**src/rtl/wb_stage.sv**
```systemverilog
// Writeback stage: picks memory or ALU data, commits it to the integer/vector
// register files, issues the registered jump redirect and halts on an end
// instruction. Optional macro WB_BYPASS_EN enables write-first read bypass.
module wb_stage #(
    parameter int REGI_BITS = 4,
    parameter int VECT_BITS = 2,
    parameter int REGI_SIZE = 16,
    parameter int VECT_SIZE = 8,
    parameter int ELEM_SIZE = 8,
    parameter int CNT_BITS  = 16,
    localparam int W        = ELEM_SIZE * VECT_SIZE
) (
    input  logic                 clk_i,
    input  logic                 rst_i,
    input  logic                 enableReg_i,
    input  logic                 enableJump_i,
    input  logic                 flagMemRead_i,
    input  logic                 flagEnd_i,
    input  logic                 flagNop_i,
    input  logic                 writeResultInt_i,
    input  logic                 writeResultV_i,
    input  logic [9:0]           jumpAddress_i,
    input  logic [REGI_BITS-1:0] intRegDest_i,
    input  logic [VECT_BITS-1:0] vecRegDest_i,
    input  logic [W-1:0]         mem_rd_i,
    input  logic [W-1:0]         alu_res_i,
    input  logic [REGI_BITS-1:0] int_ra1_i,
    input  logic [REGI_BITS-1:0] int_ra2_i,
    input  logic [VECT_BITS-1:0] vec_ra1_i,
    input  logic [VECT_BITS-1:0] vec_ra2_i,
    output logic [REGI_SIZE-1:0] int_rd1_o,
    output logic [REGI_SIZE-1:0] int_rd2_o,
    output logic [W-1:0]         vec_rd1_o,
    output logic [W-1:0]         vec_rd2_o,
    output logic                 pc_load_o,
    output logic [9:0]           pc_target_o,
    output logic                 halted_o,
    output logic [CNT_BITS-1:0]  retired_cnt_o
);

    localparam int NI = 1 << REGI_BITS;
    localparam int NV = 1 << VECT_BITS;

    typedef enum logic {RUN = 1'b0, HALT = 1'b1} state_t;

    state_t state, state_nxt;

    logic                 valid;
    logic                 int_we;
    logic                 vec_we;
    logic                 jump_go;
    logic [W-1:0]         wb_data;
    logic [REGI_SIZE-1:0] int_rf [NI];
    logic [W-1:0]         vec_rf [NV];

    assign valid   = !flagNop_i && (state == RUN);
    assign wb_data = flagMemRead_i ? mem_rd_i : alu_res_i;
    assign int_we  = valid && enableReg_i && writeResultInt_i;
    assign vec_we  = valid && enableReg_i && writeResultV_i;
    // End takes priority over a jump carried by the same instruction.
    assign jump_go = valid && enableJump_i && !flagEnd_i;

    always_ff @(posedge clk_i or posedge rst_i) begin
        if (rst_i) state <= RUN;
        else       state <= state_nxt;
    end

    always_comb begin
        state_nxt = state;
        case (state)
            RUN:     if (valid && flagEnd_i) state_nxt = HALT;
            HALT:    state_nxt = HALT;
            default: state_nxt = RUN;
        endcase
    end

    assign halted_o = (state == HALT);

    // Entry 0 is reset and never written, so it stays zero.
    always_ff @(posedge clk_i or posedge rst_i) begin
        if (rst_i) begin
            for (int i = 0; i < NI; i++) int_rf[i] <= '0;
        end else if (int_we && (intRegDest_i != '0)) begin
            int_rf[intRegDest_i] <= wb_data[REGI_SIZE-1:0];
        end
    end

    always_ff @(posedge clk_i or posedge rst_i) begin
        if (rst_i) begin
            for (int i = 0; i < NV; i++) vec_rf[i] <= '0;
        end else if (vec_we) begin
            vec_rf[vecRegDest_i] <= wb_data;
        end
    end

    always_ff @(posedge clk_i or posedge rst_i) begin
        if (rst_i) begin
            pc_load_o   <= 1'b0;
            pc_target_o <= '0;
        end else begin
            pc_load_o <= jump_go;
            if (jump_go) pc_target_o <= jumpAddress_i;
        end
    end

    always_ff @(posedge clk_i or posedge rst_i) begin
        if (rst_i)
            retired_cnt_o <= '0;
        else if (valid && (retired_cnt_o != {CNT_BITS{1'b1}}))
            retired_cnt_o <= retired_cnt_o + 1'b1;
    end

    always_comb begin
        int_rd1_o = (int_ra1_i == '0) ? '0 : int_rf[int_ra1_i];
        int_rd2_o = (int_ra2_i == '0) ? '0 : int_rf[int_ra2_i];
        vec_rd1_o = vec_rf[vec_ra1_i];
        vec_rd2_o = vec_rf[vec_ra2_i];
`ifdef WB_BYPASS_EN
        if (int_we && (int_ra1_i == intRegDest_i) && (int_ra1_i != '0))
            int_rd1_o = wb_data[REGI_SIZE-1:0];
        if (int_we && (int_ra2_i == intRegDest_i) && (int_ra2_i != '0))
            int_rd2_o = wb_data[REGI_SIZE-1:0];
        if (vec_we && (vec_ra1_i == vecRegDest_i)) vec_rd1_o = wb_data;
        if (vec_we && (vec_ra2_i == vecRegDest_i)) vec_rd2_o = wb_data;
`endif
    end

endmodule

```
**config.mk**
```make
export PLATFORM = asap7
export DESIGN_NAME = wb_stage
export DESIGN_NICKNAME = d
export VERILOG_FILES = /design/src/rtl/wb_stage.sv
export SDC_FILE = /design/constraint.sdc
export NUM_CORES = 1
export LEC_CHECK = 0
export ABC_AREA = 1
export CAP_MARGIN = 30
export CORE_MARGIN = 2
export CORE_UTILIZATION = 59
export CORNER = WC
export CTS_CLUSTER_DIAMETER = 5
export DETAILED_ROUTE_END_ITERATION = 16
export DONT_BUFFER_PORTS = 1
export PLACE_DENSITY = 0.76
export SYNTH_ARGS = -nofsm -noshare
export SYNTH_HDL_FRONTEND = slang
export SYNTH_SLANG_ARGS = --single-unit
```
**constraint.sdc**
```tcl
# times in ps, capacitances in fF
create_clock -name clk_i -period 5790 [get_ports clk_i]
set_input_delay 1158 -clock clk_i [delete_from_list [all_inputs] [get_ports clk_i]]
set_output_delay 1158 -clock clk_i [all_outputs]
set_load 2 [all_outputs]
```
==> results of run 1 <==
[cells in the mapped netlist, types with 8 or more instances]
cell	number	area share (%)
BUFx12f	8	0.39
NAND3x1	338	10
AOI211x1	24	0.77
AOI21x1	159	3.4
BUFx2	233	3.1
BUFx4f	30	0.65
INVx2	16	0.17
INVx1	248	2.0
NAND2x1	403	6.5
NOR2x1	96	1.5
AND2x2	84	1.4
OR3x1	27	0.44
NOR2x2	10	0.27
BUFx3	49	0.79
OA21x2	86	1.6
AO21x1	738	12
OAI21x1	649	14
BUFx6f	52	1.4
DFFASRHQNx1	524	37
AND3x1	48	0.77
AOI22x1	23	0.62
NAND3x2	10	0.54
[cell type report]
type	instances	area share (%)
multi-input combinational	2727	50.7
sequential	524	34.0
clock buffer	119	5.62
tie	524	3.92
inverter	268	2.15
tap	278	1.39
clock inverter	45	1.11
timing repair buffer	64	1.09
[per-stage QoR]
stage               hold WS, ps  instances  area (sq um)  util (%)  worst slack, ps
finish                     86.6       4549           584      64.5             2916
global route               88.4       4549           584      64.5             2927
CTS                        86.2       4548           584      64.4             3004
detailed placement         86.3       4384           545      60.1             3007
global placement           85.4       4384           545      60.1             3011
floorplan                  82.2       4417           565         -             2056
[cells by family after synthesis]
logic type	Yosys count
xor+xnor	6
other cells	1
compound gates	1691
flops	524
buf+inv	642
simple gates	1030
[flip-flops by register name, indices dropped and copies added, names as in the netlist]
signal         flops
pc_load_o          1
pc_target_o       10
halted_o           1
int_rf           240
retired_cnt_o     16
vec_rf           256
[worst min path at each step]
stage,start,to,slack (ps),depth (start not counted)
after floorplan,vec_rf[247],vec_rf[247],82,1
after global placement,vec_rf[255],vec_rf[255],85,1
after detailed placement,vec_rf[229],vec_rf[229],86,1
after CTS,vec_rf[229],vec_rf[229],86,1
after global routing,vec_rf[194],vec_rf[194],88,1
final,vec_rf[219],vec_rf[219],87,1
[cells in the final DEF, fill, tap and decap left out, types with 21 or more instances in the layout]
master,Yosys,final
AND2x2,84,84
AND3x1,48,48
AO21x1,738,738
AOI211x1,24,24
AOI21x1,159,159
AOI22x1,23,23
BUFx16f,0,83
BUFx2,233,34
BUFx8,0,21
DFFASRHQNx1,524,524
INVx1,248,235
INVx3,3,24
NAND2x1,403,403
NAND3x1,338,338
NOR2x1,96,96
OA21x2,86,86
OAI21x1,649,649
OR3x1,27,27
TIEHIx1,1,524
[power by group through the flow]
stage               Clock (mW)  Sequential (mW)  Combinational (mW)
floorplan                    0           0.0804              0.0405
global placement             0           0.0784              0.0402
detailed placement           0           0.0785              0.0405
CTS                      0.147           0.0774              0.0406
global route             0.150           0.0777              0.0429
finish                   0.146           0.0774              0.0411
[routing by layer]
| metal | global-route usage [%] | vias to the layer above | wire length, um |
|---|---|---|---|
| M2 | 31.9 | 21745 | 4410 |
| M7 | 0 | - | 0 |
| M6 | 0 | 0 | 9 |
| M3 | 27.9 | 3491 | 6890 |
| M1 | - | 13372 | - |
| M4 | 5.18 | 401 | 2310 |
| M5 | 2.85 | 8 | 438 |
==> summary.md, run 1 <==
| Metric | Value |
|---|---|
| Cells after Synth | `3894` |
| FMAX | `between 300 and 400 MHz` |
| CTS tree | `done` |
| Switch Pwr | `0.0780 mW` |
| CP max FO | `129` |
| CP cell instances | `INVx4 > BUFx3 > AO21x1 > AO21x1 > NAND2x1` |
| CP most frequent cell | `AO21x1` |
| Crit path buf inv count | `2` |
| CTS root buf | `BUFx8` |
| Total number of vias | `39017` |
| Multi-input gate area | `roughly 300 sq um` |
| Setup TNS | `0 ps` |
| Final WL | `14.1 mm` |
| Nets | `4364` |
| Switching share of power | `~30%` |
| Largest delay contributor family on the critical path | `buffers and inverters` |
| Worst endpoint required time | `4632 ps` |
| Power Dens Cells | `453 nW/um^2` |
| Antenna-violating nets left | `0` |
| Starting Density | `around three fifths` |
| Async SR Flop Fraction | `100%` |
| Compound-Gate Fraction of Synth Area | `32.7%` |
| Pleak | `roughly 5500 nW` |
| Crit. Startpoint | `vec_ra2_i[0]` |
| Cell Area, Synth | `roughly 540 sq um` |
| Tot GR Track Use | `13.9%` |
| Worst R2R Path Depth | `7` |
| Global-route wire length before repair | `20.7 mm` |
| Max-slew violations | `0` |
| Fillers | `4751` |
| Slowest cell on crit path | `INVx4` |
| Share of cells above drive strength 1 | `~11%` |
| Slew Limit Headroom | `1.49%` |
| Drt drc | `0` |
| Clock buffer count from CTS | `90` |
| Area Growth Syn to Fin | `7.83%` |
| Final hold violations | `0` |
| Setup crit end | `vec_rd2_o[33]` |
| Clock Latency Late Sink | `151 ps` |
| Top_reg_cell synth | `DFFASRHQNx1` |
| Clk sink count | `524` |
| CTS clk-pin slew, worst paths | `15 ps` |
| Die footprint | `1180 sq um` |
| Simple-gate share of the synthesized area | `21.8%` |
| CP Data Arrival Time | `1716 ps` |
| Sequential Power Share | `29.2%` |
| Comb pwr share | `15.5%` |
| Post-synthesis sequential area ratio | `36.7%` |
| RSZ-0062 raised after global routing | `no` |
| Worst Setup End Kind | `output pin` |
| Cts repair resizes | `0` |
| Vias in the first global route | `33911` |
| Max Root-Sink Buffers | `3` |
| CP Launch Type | `primary input` |
| WS Path Type | `in2out` |
| FF/Latch Area | `just under 200 sq um` |
| CTS H-tree depth | `3` |
| Outcome | `completed` |
| I/O pin count | `353` |
| #FFs+latches synth | `524` |
| Clk network pwr share | `55.3%` |
| Cts-stage hold buffer count | `0` |
| Tmin final | `2874 ps` |
| Standard-cell rows | `around 110` |
| Drt wl/cell | `3.09 um` |
| HP Class | `reg2reg` |
| Final setup viols | `0` |
| Gpl congestion | `0.586` |
| Antenna diodes | `0` |
| Max cap viols | `0` |
| Die Wd | `around 34 um` |
| Core Box Area | `906 sq um` |
| Yosys Warn Count | `1` |
| Post-CTS Setup Bufs | `0` |
| Syn avg cell area | `0.139 sq um` |
| Drt first pass iters | `7` |
| Largest family of logic cells by synthesized area | `compound AO/OA/AOI/OAI gates` |
| # port buffers | `0` |
| Clk_skew | `between 10 and 15 ps` |
| WP depth | `5` |
| Reg2reg end | `int_rf[99]` |
| Die Span Y | `34.3 um` |
| Number of distinct library cells after synthesis | `33` |
| Fin crit share | `49.6%` |
| Largest net degree at the start of global routing | `132` |
| R2R Path Start | `halted_o` |
| Pwr Total | `0.265 mW` |
| Internal power | `0.181 mW` |
| Routed vias/inst | `roughly 8.6` |
| VDD IR max | `231 uV` |
| Grt total ovfl | `0` |
| Xor/xnor share of the synthesized area | `0.178%` |
| Flop2flop setup slack | `between 5000 and 6000 ps` |
| Initial DRC Count | `921` |
| Dpl hpwl | `about 9 mm` |
| Adder-cell area share of the yosys netlist | `0%` |
| Delay of the slowest critical-path stage | `around 180 ps` |
| Worst slew pin tran | `approximately 320 ps` |
Power figures use the tool's default switching activity.
==> run 2, diff against run 1 <==
- CORE_UTILIZATION: 59 -> 58
- PLACE_DENSITY: 0.76 -> 0.78
- clock period: 5790 -> 2350 ps (I/O delays scaled with it)
==> run 2 against run 1 <==
Net effect: the flow now finishes with violations (max-slew violations); clock power grew to 2.6 times the previous value; hold slack better by 0.36 ps; final cell count hardly changed; first-iteration DRC count is 16% higher; critical path type unchanged; critical endpoint is now int_rd2_o[1]; largest cell class unchanged; largest power group unchanged.
==> summary.md, run 2 (same netlist as run 1, synthesis figures left out) <==
| Metric | Value |
|---|---|
| Antenna diodes | `0 (unchanged)` |
| Dpl hpwl | `8.91 mm (-0.83%)` |
| Post-CTS Setup Bufs | `0 (unchanged)` |
| Fin util | `63.5% (-0.98 points)` |
| Max Root-Sink Buffers | `3 (unchanged)` |
| Dpl cells | `4384 (unchanged)` |
| HP Class | `reg2reg` |
| Clk sink count | `524 (unchanged)` |
| Area post-placement | `544 sq um (about the same)` |
| Regs by FF count | `vec_rf (256), int_rf (240), retired_cnt_o (16)` |
| Reg2reg end | `vec_rf[203]` |
| Drt first pass iters | `7 (unchanged)` |
| Most frequent cells in the layout | `AO21x1, OAI21x1, DFFASRHQNx1, TIEHIx1, NAND2x1` |
| Fillers | `4658 (-2.0%)` |
| Drt wl/cell | `3.08 um (-0.31%)` |
| Drt drc | `0 (unchanged)` |
| Share of cells above drive strength 1 | `10.9% (unchanged)` |
| Antenna-violating nets left | `0 (unchanged)` |
| Pwr Total | `0.661 mW (+150%)` |
| I/O pin count | `353 (unchanged)` |
| Outcome | `finished with violations` |
| Final Hold Slack | `86.9 ps (+0.362 ps)` |
| CTS clk-pin slew, worst paths | `16 ps (about the same)` |
| Clock buffer count from CTS | `92 (+2.2%)` |
| # port buffers | `0 (unchanged)` |
| Starting Density | `58.7% (-1.1 points)` |
| Final cell count without fillers | `4552 (+0.066%)` |
| CP Launch Type | `primary input` |
| Die footprint | `1190 sq um (+1.5%)` |
| Final setup viols | `0 (unchanged)` |
| Global-route wire length before repair | `20.8 mm (+0.44%)` |
| Max reg flops | `256 (unchanged)` |
| Core Box Area | `923 sq um (+1.8%)` |
| Nets | `4362 (-0.046%)` |
| Routed vias/inst | `8.67 (+1.1%)` |
| Total number of vias | `39469 (+1.2%)` |
| Pleak | `5520 nW (+0.59%)` |
| R2R Path Start | `halted_o` |
| Die Wd | `34.6 um (+0.76%)` |
| Worst Hold Path EP | `vec_rf[219]` |
| Vias in the first global route | `34311 (+1.2%)` |
| Cts-stage hold buffer count | `0 (unchanged)` |
| FMAX | `697 MHz` |
| Standard-cell rows | `112 (+0.90%)` |
| CP max FO | `66 (-49%)` |
| Largest net degree at the start of global routing | `132 (unchanged)` |
| Setup TNS | `0 ps (unchanged)` |
| Grt total ovfl | `0 (unchanged)` |
| Failing checks | `max-slew violations` |
| Worst slew pin tran | `329 ps (+13.5 ps)` |
| Worst Setup End Kind | `output pin` |
| Clk_skew | `14.8 ps (+0.816 ps)` |
| PnR worst setup slack | `915 ps (-2001 ps)` |
| Area Growth Syn to Fin | `8.11%` |
| WS Path Type | `in2out` |
| Die Span Y | `34.6 um (+0.76%)` |
| Max-slew violations | `21 (+21)` |
| VDD IR max | `770 uV (+230%)` |
| Most flops, register | `vec_rf` |
| CP Data Arrival Time | `965 ps (-751 ps)` |
| Hold Startpoint | `vec_rf[219]` |
| Final WL | `14.0 mm (-0.24%)` |
| Post-Place Worst Slack | `966 ps (-2041 ps)` |
| CTS root buf | `BUFx8` |
| Hold Path Cell Cnt | `1 (unchanged)` |
| Slew Limit Headroom | `-2.73% (-4.2 points)` |
| Power Dens Cells | `1130 nW/um^2 (+150%)` |
| Gpl congestion | `0.590 (+0.72%)` |
| Worst endpoint required time | `1880 ps (-2752 ps)` |
| CTS H-tree depth | `3 (unchanged)` |
| Post-route cell area | `586 sq um (+0.25%)` |
| Most common cell after layout, fill and taps aside | `AO21x1` |
| CTS tree | `done` |
| Fin crit share | `61.0%` |
| Max cap viols | `0 (unchanged)` |
| Initial DRC Count | `1066 (+16%)` |
| Worst R2R Path Depth | `7 (unchanged)` |
| Cts repair resizes | `0 (unchanged)` |
| Clock Latency Late Sink | `155 ps (+5 ps)` |
| RSZ-0062 raised after global routing | `no` |
| Final hold violations | `0 (unchanged)` |
| Flop2flop setup slack | `1534 ps (-3523 ps)` |
| Tmin final | `around 1400 ps` |
| Tot GR Track Use | `13.8% (-0.11 points)` |
[run 2: how the worst max path moves through the flow]
stage | slack, ps | endpoint | start | depth (start not counted)
global route | 933 | int_rd2_o[1] | int_ra2_i[0] | 7
finish | 915 | int_rd2_o[1] | int_ra2_i[0] | 7
CTS | 964 | int_rd1_o[1] | int_ra1_i[0] | 8
floorplan | 605 | halted_o | rst_i | 1
global placement | 966 | int_rd1_o[0] | int_ra1_i[0] | 8
detailed placement | 966 | int_rd1_o[0] | int_ra1_i[0] | 8
[run 2: final cells by class]
type | count | area (sq um) | share of cell area [%]
well taps | 281 | 8.19 | 1.40
multi-input cells | 2727 | 296 | 50.6
flip-flops and latches | 524 | 199 | 33.9
inverters | 268 | 12.6 | 2.15
repair buffers | 60 | 5.74 | 0.981
tie cells | 524 | 22.9 | 3.91
clock inverters | 36 | 6.01 | 1.03
clock buffers | 132 | 35.3 | 6.03
[run 2: worst max-delay path, cell delays in order]
cell,delay (ps)
INVx4,85
NOR2x1,104
BUFx2,114
AOI22x1,44
AOI21x1,23
NOR2x1,28
OAI21x1,38
[run 2: layer usage]
layer / GRT usage, % / up-vias / routed length [um]
M7: 0 / - / 0
M6: 0 / 0 / 20
M5: 2.81 / 12 / 473
M4: 6.13 / 431 / 2400
M3: 27.4 / 3626 / 6760
M2: 31.2 / 22030 / 4370
M1: - / 13370 / -
[run 2: report_power, final]
group	leakage (nW)	internal (mW)	total [mW]	switching, mW
registers	1370	0.177	0.189	0.0109
clock network	833	0.256	0.377	0.121
logic	3320	0.0311	0.0951	0.0607
total	5520	0.463	0.661	0.192
==> run 3, diff against run 2 <==
- CORE_UTILIZATION: 58 -> 59
- PLACE_DENSITY: 0.78 -> 0.76
- clock period: 2350 -> 1460 ps (I/O delays scaled with it)
==> run 3 against run 2 <==
Net effect: the run still ends with max-slew violations unresolved; sequential share of layout area increased by 0.065 points; register-to-register slack lost 840 ps; hold slack got worse by 0.92 ps; first-iteration DRC count decreased by 6.2%; utilization is 1.0 points higher; worst setup slack got worse by 570 ps; clock skew increased by 2.2 ps.
==> summary.md, run 3 (same netlist as run 1, synthesis figures left out) <==
| Metric | Value |
|---|---|
| Flop2flop setup slack | `695 ps (-839 ps)` |
| Hold Path Cell Cnt | `1 (unchanged)` |
| Setup TNS | `0 ps (unchanged)` |
| Grt total ovfl | `0 (unchanged)` |
| Worst Setup End Kind | `output pin` |
| CP max FO | `66 (unchanged)` |
| Share of cells above drive strength 1 | `11.0% (+0.15 points)` |
| Outcome | `finished with violations` |
| WS Path Type | `in2out` |
| Core Box Area | `906 sq um (-1.8%)` |
| Clk sink count | `524 (unchanged)` |
| CTS H-tree depth | `3 (unchanged)` |
| Dpl hpwl | `9.00 mm (+1.0%)` |
| Tot GR Track Use | `14.0% (+0.20 points)` |
| RSZ-0062 raised after global routing | `no` |
| Cts repair resizes | `0 (unchanged)` |
| Total number of vias | `39182 (-0.73%)` |
| Standard-cell rows | `111 (-0.89%)` |
| Clock buffer count from CTS | `94 (+2.2%)` |
| Drt wl/cell | `3.08 um (+0.12%)` |
| Most frequent cells in the layout | `AO21x1, OAI21x1, DFFASRHQNx1, TIEHIx1, NAND2x1` |
| Clk_skew | `17.0 ps (+2.15 ps)` |
| CTS tree | `done` |
| Clock Latency Late Sink | `154 ps (-2 ps)` |
| Worst endpoint required time | `1168 ps (-712 ps)` |
| Initial DRC Count | `1000 (-6.2%)` |
| Vias in the first global route | `33968 (-1.0%)` |
| Final hold violations | `0 (unchanged)` |
| Max cap viols | `0 (unchanged)` |
| Routed vias/inst | `8.60 (-0.81%)` |
| Starting Density | `59.8% (+1.1 points)` |
| Area Growth Syn to Fin | `7.90%` |
| Final WL | `14.1 mm (+0.21%)` |
| Final setup viols | `0 (unchanged)` |
| Tmin final | `1112 ps` |
| Hold Startpoint | `vec_rf[211]` |
| Cts-stage hold buffer count | `0 (unchanged)` |
| Worst Hold Path EP | `vec_rf[211]` |
| Reg2reg end | `vec_rf[19]` |
| Max-slew violations | `71 (+240%)` |
| CP Launch Type | `primary input` |
| Max Root-Sink Buffers | `3 (unchanged)` |
| Drt first pass iters | `6 (-1)` |
| Drt drc | `0 (unchanged)` |
| Most common cell after layout, fill and taps aside | `AO21x1` |
| Die Wd | `34.3 um (-0.76%)` |
| CTS root buf | `BUFx8` |
| Pleak | `5500 nW (-0.25%)` |
| HP Class | `reg2reg` |
| Nets | `4371 (+0.21%)` |
| Regs by FF count | `vec_rf (256), int_rf (240), retired_cnt_o (16)` |
| I/O pin count | `353 (unchanged)` |
| CP Data Arrival Time | `820 ps (-144 ps)` |
| FMAX | `899 MHz` |
| Post-CTS Setup Bufs | `0 (unchanged)` |
| Most flops, register | `vec_rf` |
| Worst R2R Path Depth | `7 (unchanged)` |
| VDD IR max | `1050 uV (+37%)` |
| Antenna diodes | `0 (unchanged)` |
| CTS clk-pin slew, worst paths | `16 ps (about the same)` |
| R2R Path Start | `halted_o` |
| Die footprint | `1180 sq um (-1.5%)` |
| # port buffers | `0 (unchanged)` |
| Worst slew pin tran | `360 ps (+31.1 ps)` |
| Slew Limit Headroom | `-12.4% (-9.7 points)` |
| Post-route cell area | `585 sq um (-0.19%)` |
| Gpl congestion | `0.580 (-1.7%)` |
| Largest net degree at the start of global routing | `132 (unchanged)` |
| Area post-placement | `545 sq um (about the same)` |
| Die Span Y | `34.3 um (-0.76%)` |
| Power Dens Cells | `1790 nW/um^2 (+58%)` |
| Antenna-violating nets left | `0 (unchanged)` |
| Global-route wire length before repair | `20.9 mm (+0.30%)` |
| Failing checks | `max-slew violations` |
| Fin crit share | `76.2%` |
| Max reg flops | `256 (unchanged)` |
-- run 3: cell types whose count changed in the layout (fill, tap and decap cells not counted), moves of 2 or more --
cell / before / now
BUFx2: 35 / 43
BUFx3: 3 / 9
BUFx5: 22 / 19
BUFx8: 27 / 17
CKINVDCx16: 3 / 1
INVx4: 12 / 15
INVx6: 5 / 7
-- run 3: where the power goes --
group          switching [mW]  internal, mW  leakage (nW)
Combinational          0.0979        0.0503          3330
Sequential             0.0175         0.284          1370
Clock                   0.190         0.399           810
Total                   0.306         0.734          5500
-- run 3: how the worst max path moves through the flow --
stage | start | end | depth (start not counted)
floorplan | rst_i | halted_o | 1
global placement | int_ra2_i[0] | int_rd2_o[10] | 7
detailed placement | int_ra2_i[0] | int_rd2_o[10] | 7
CTS | int_ra2_i[0] | int_rd2_o[10] | 7
global route | int_ra2_i[0] | int_rd2_o[10] | 7
finish | int_ra2_i[0] | int_rd2_o[2] | 7
-- run 3: through the flow --
stage	utilization [%]	power (mW)	cells	worst slack, ps	hold slack (ps)
global placement	60.1	0.457	4388	388	85.5
global route	64.5	1.07	4556	341	89.2
detailed placement	60.1	0.458	4388	376	86.2
finish	64.5	1.04	4556	348	86.0
floorplan	-	0.456	4417	326	82.2
CTS	64.5	1.05	4556	376	86.2
-- run 3: cell type report --
type	count	area, sq um
sequential	524	199
multi-input combinational	2727	296
inverter	268	12.7
fill	4794	322
timing repair buffer	67	6.21
clock buffer	128	34.4
tie	524	22.9
tap	278	8.11
clock inverter	40	5.37
-- run 3: critical path, cell delays in order --
cell	delay (ps)
INVx4	86
NOR2x1	157
BUFx2	109
AOI22x1	39
AOI21x1	23
NOR2x1	25
OAI21x1	31
-- run 3: layer usage --
metal  share of wire, %  wire, um  track usage, %  up-vias
M7                    0         0               0        -
M2                   31      4350            31.6    21922
M6                0.043         6               0        0
M4                   17      2350            5.75      388
M5                  3.0       416            2.40       10
M3                   49      6930            28.5     3475
M1                    -         -               -    13387
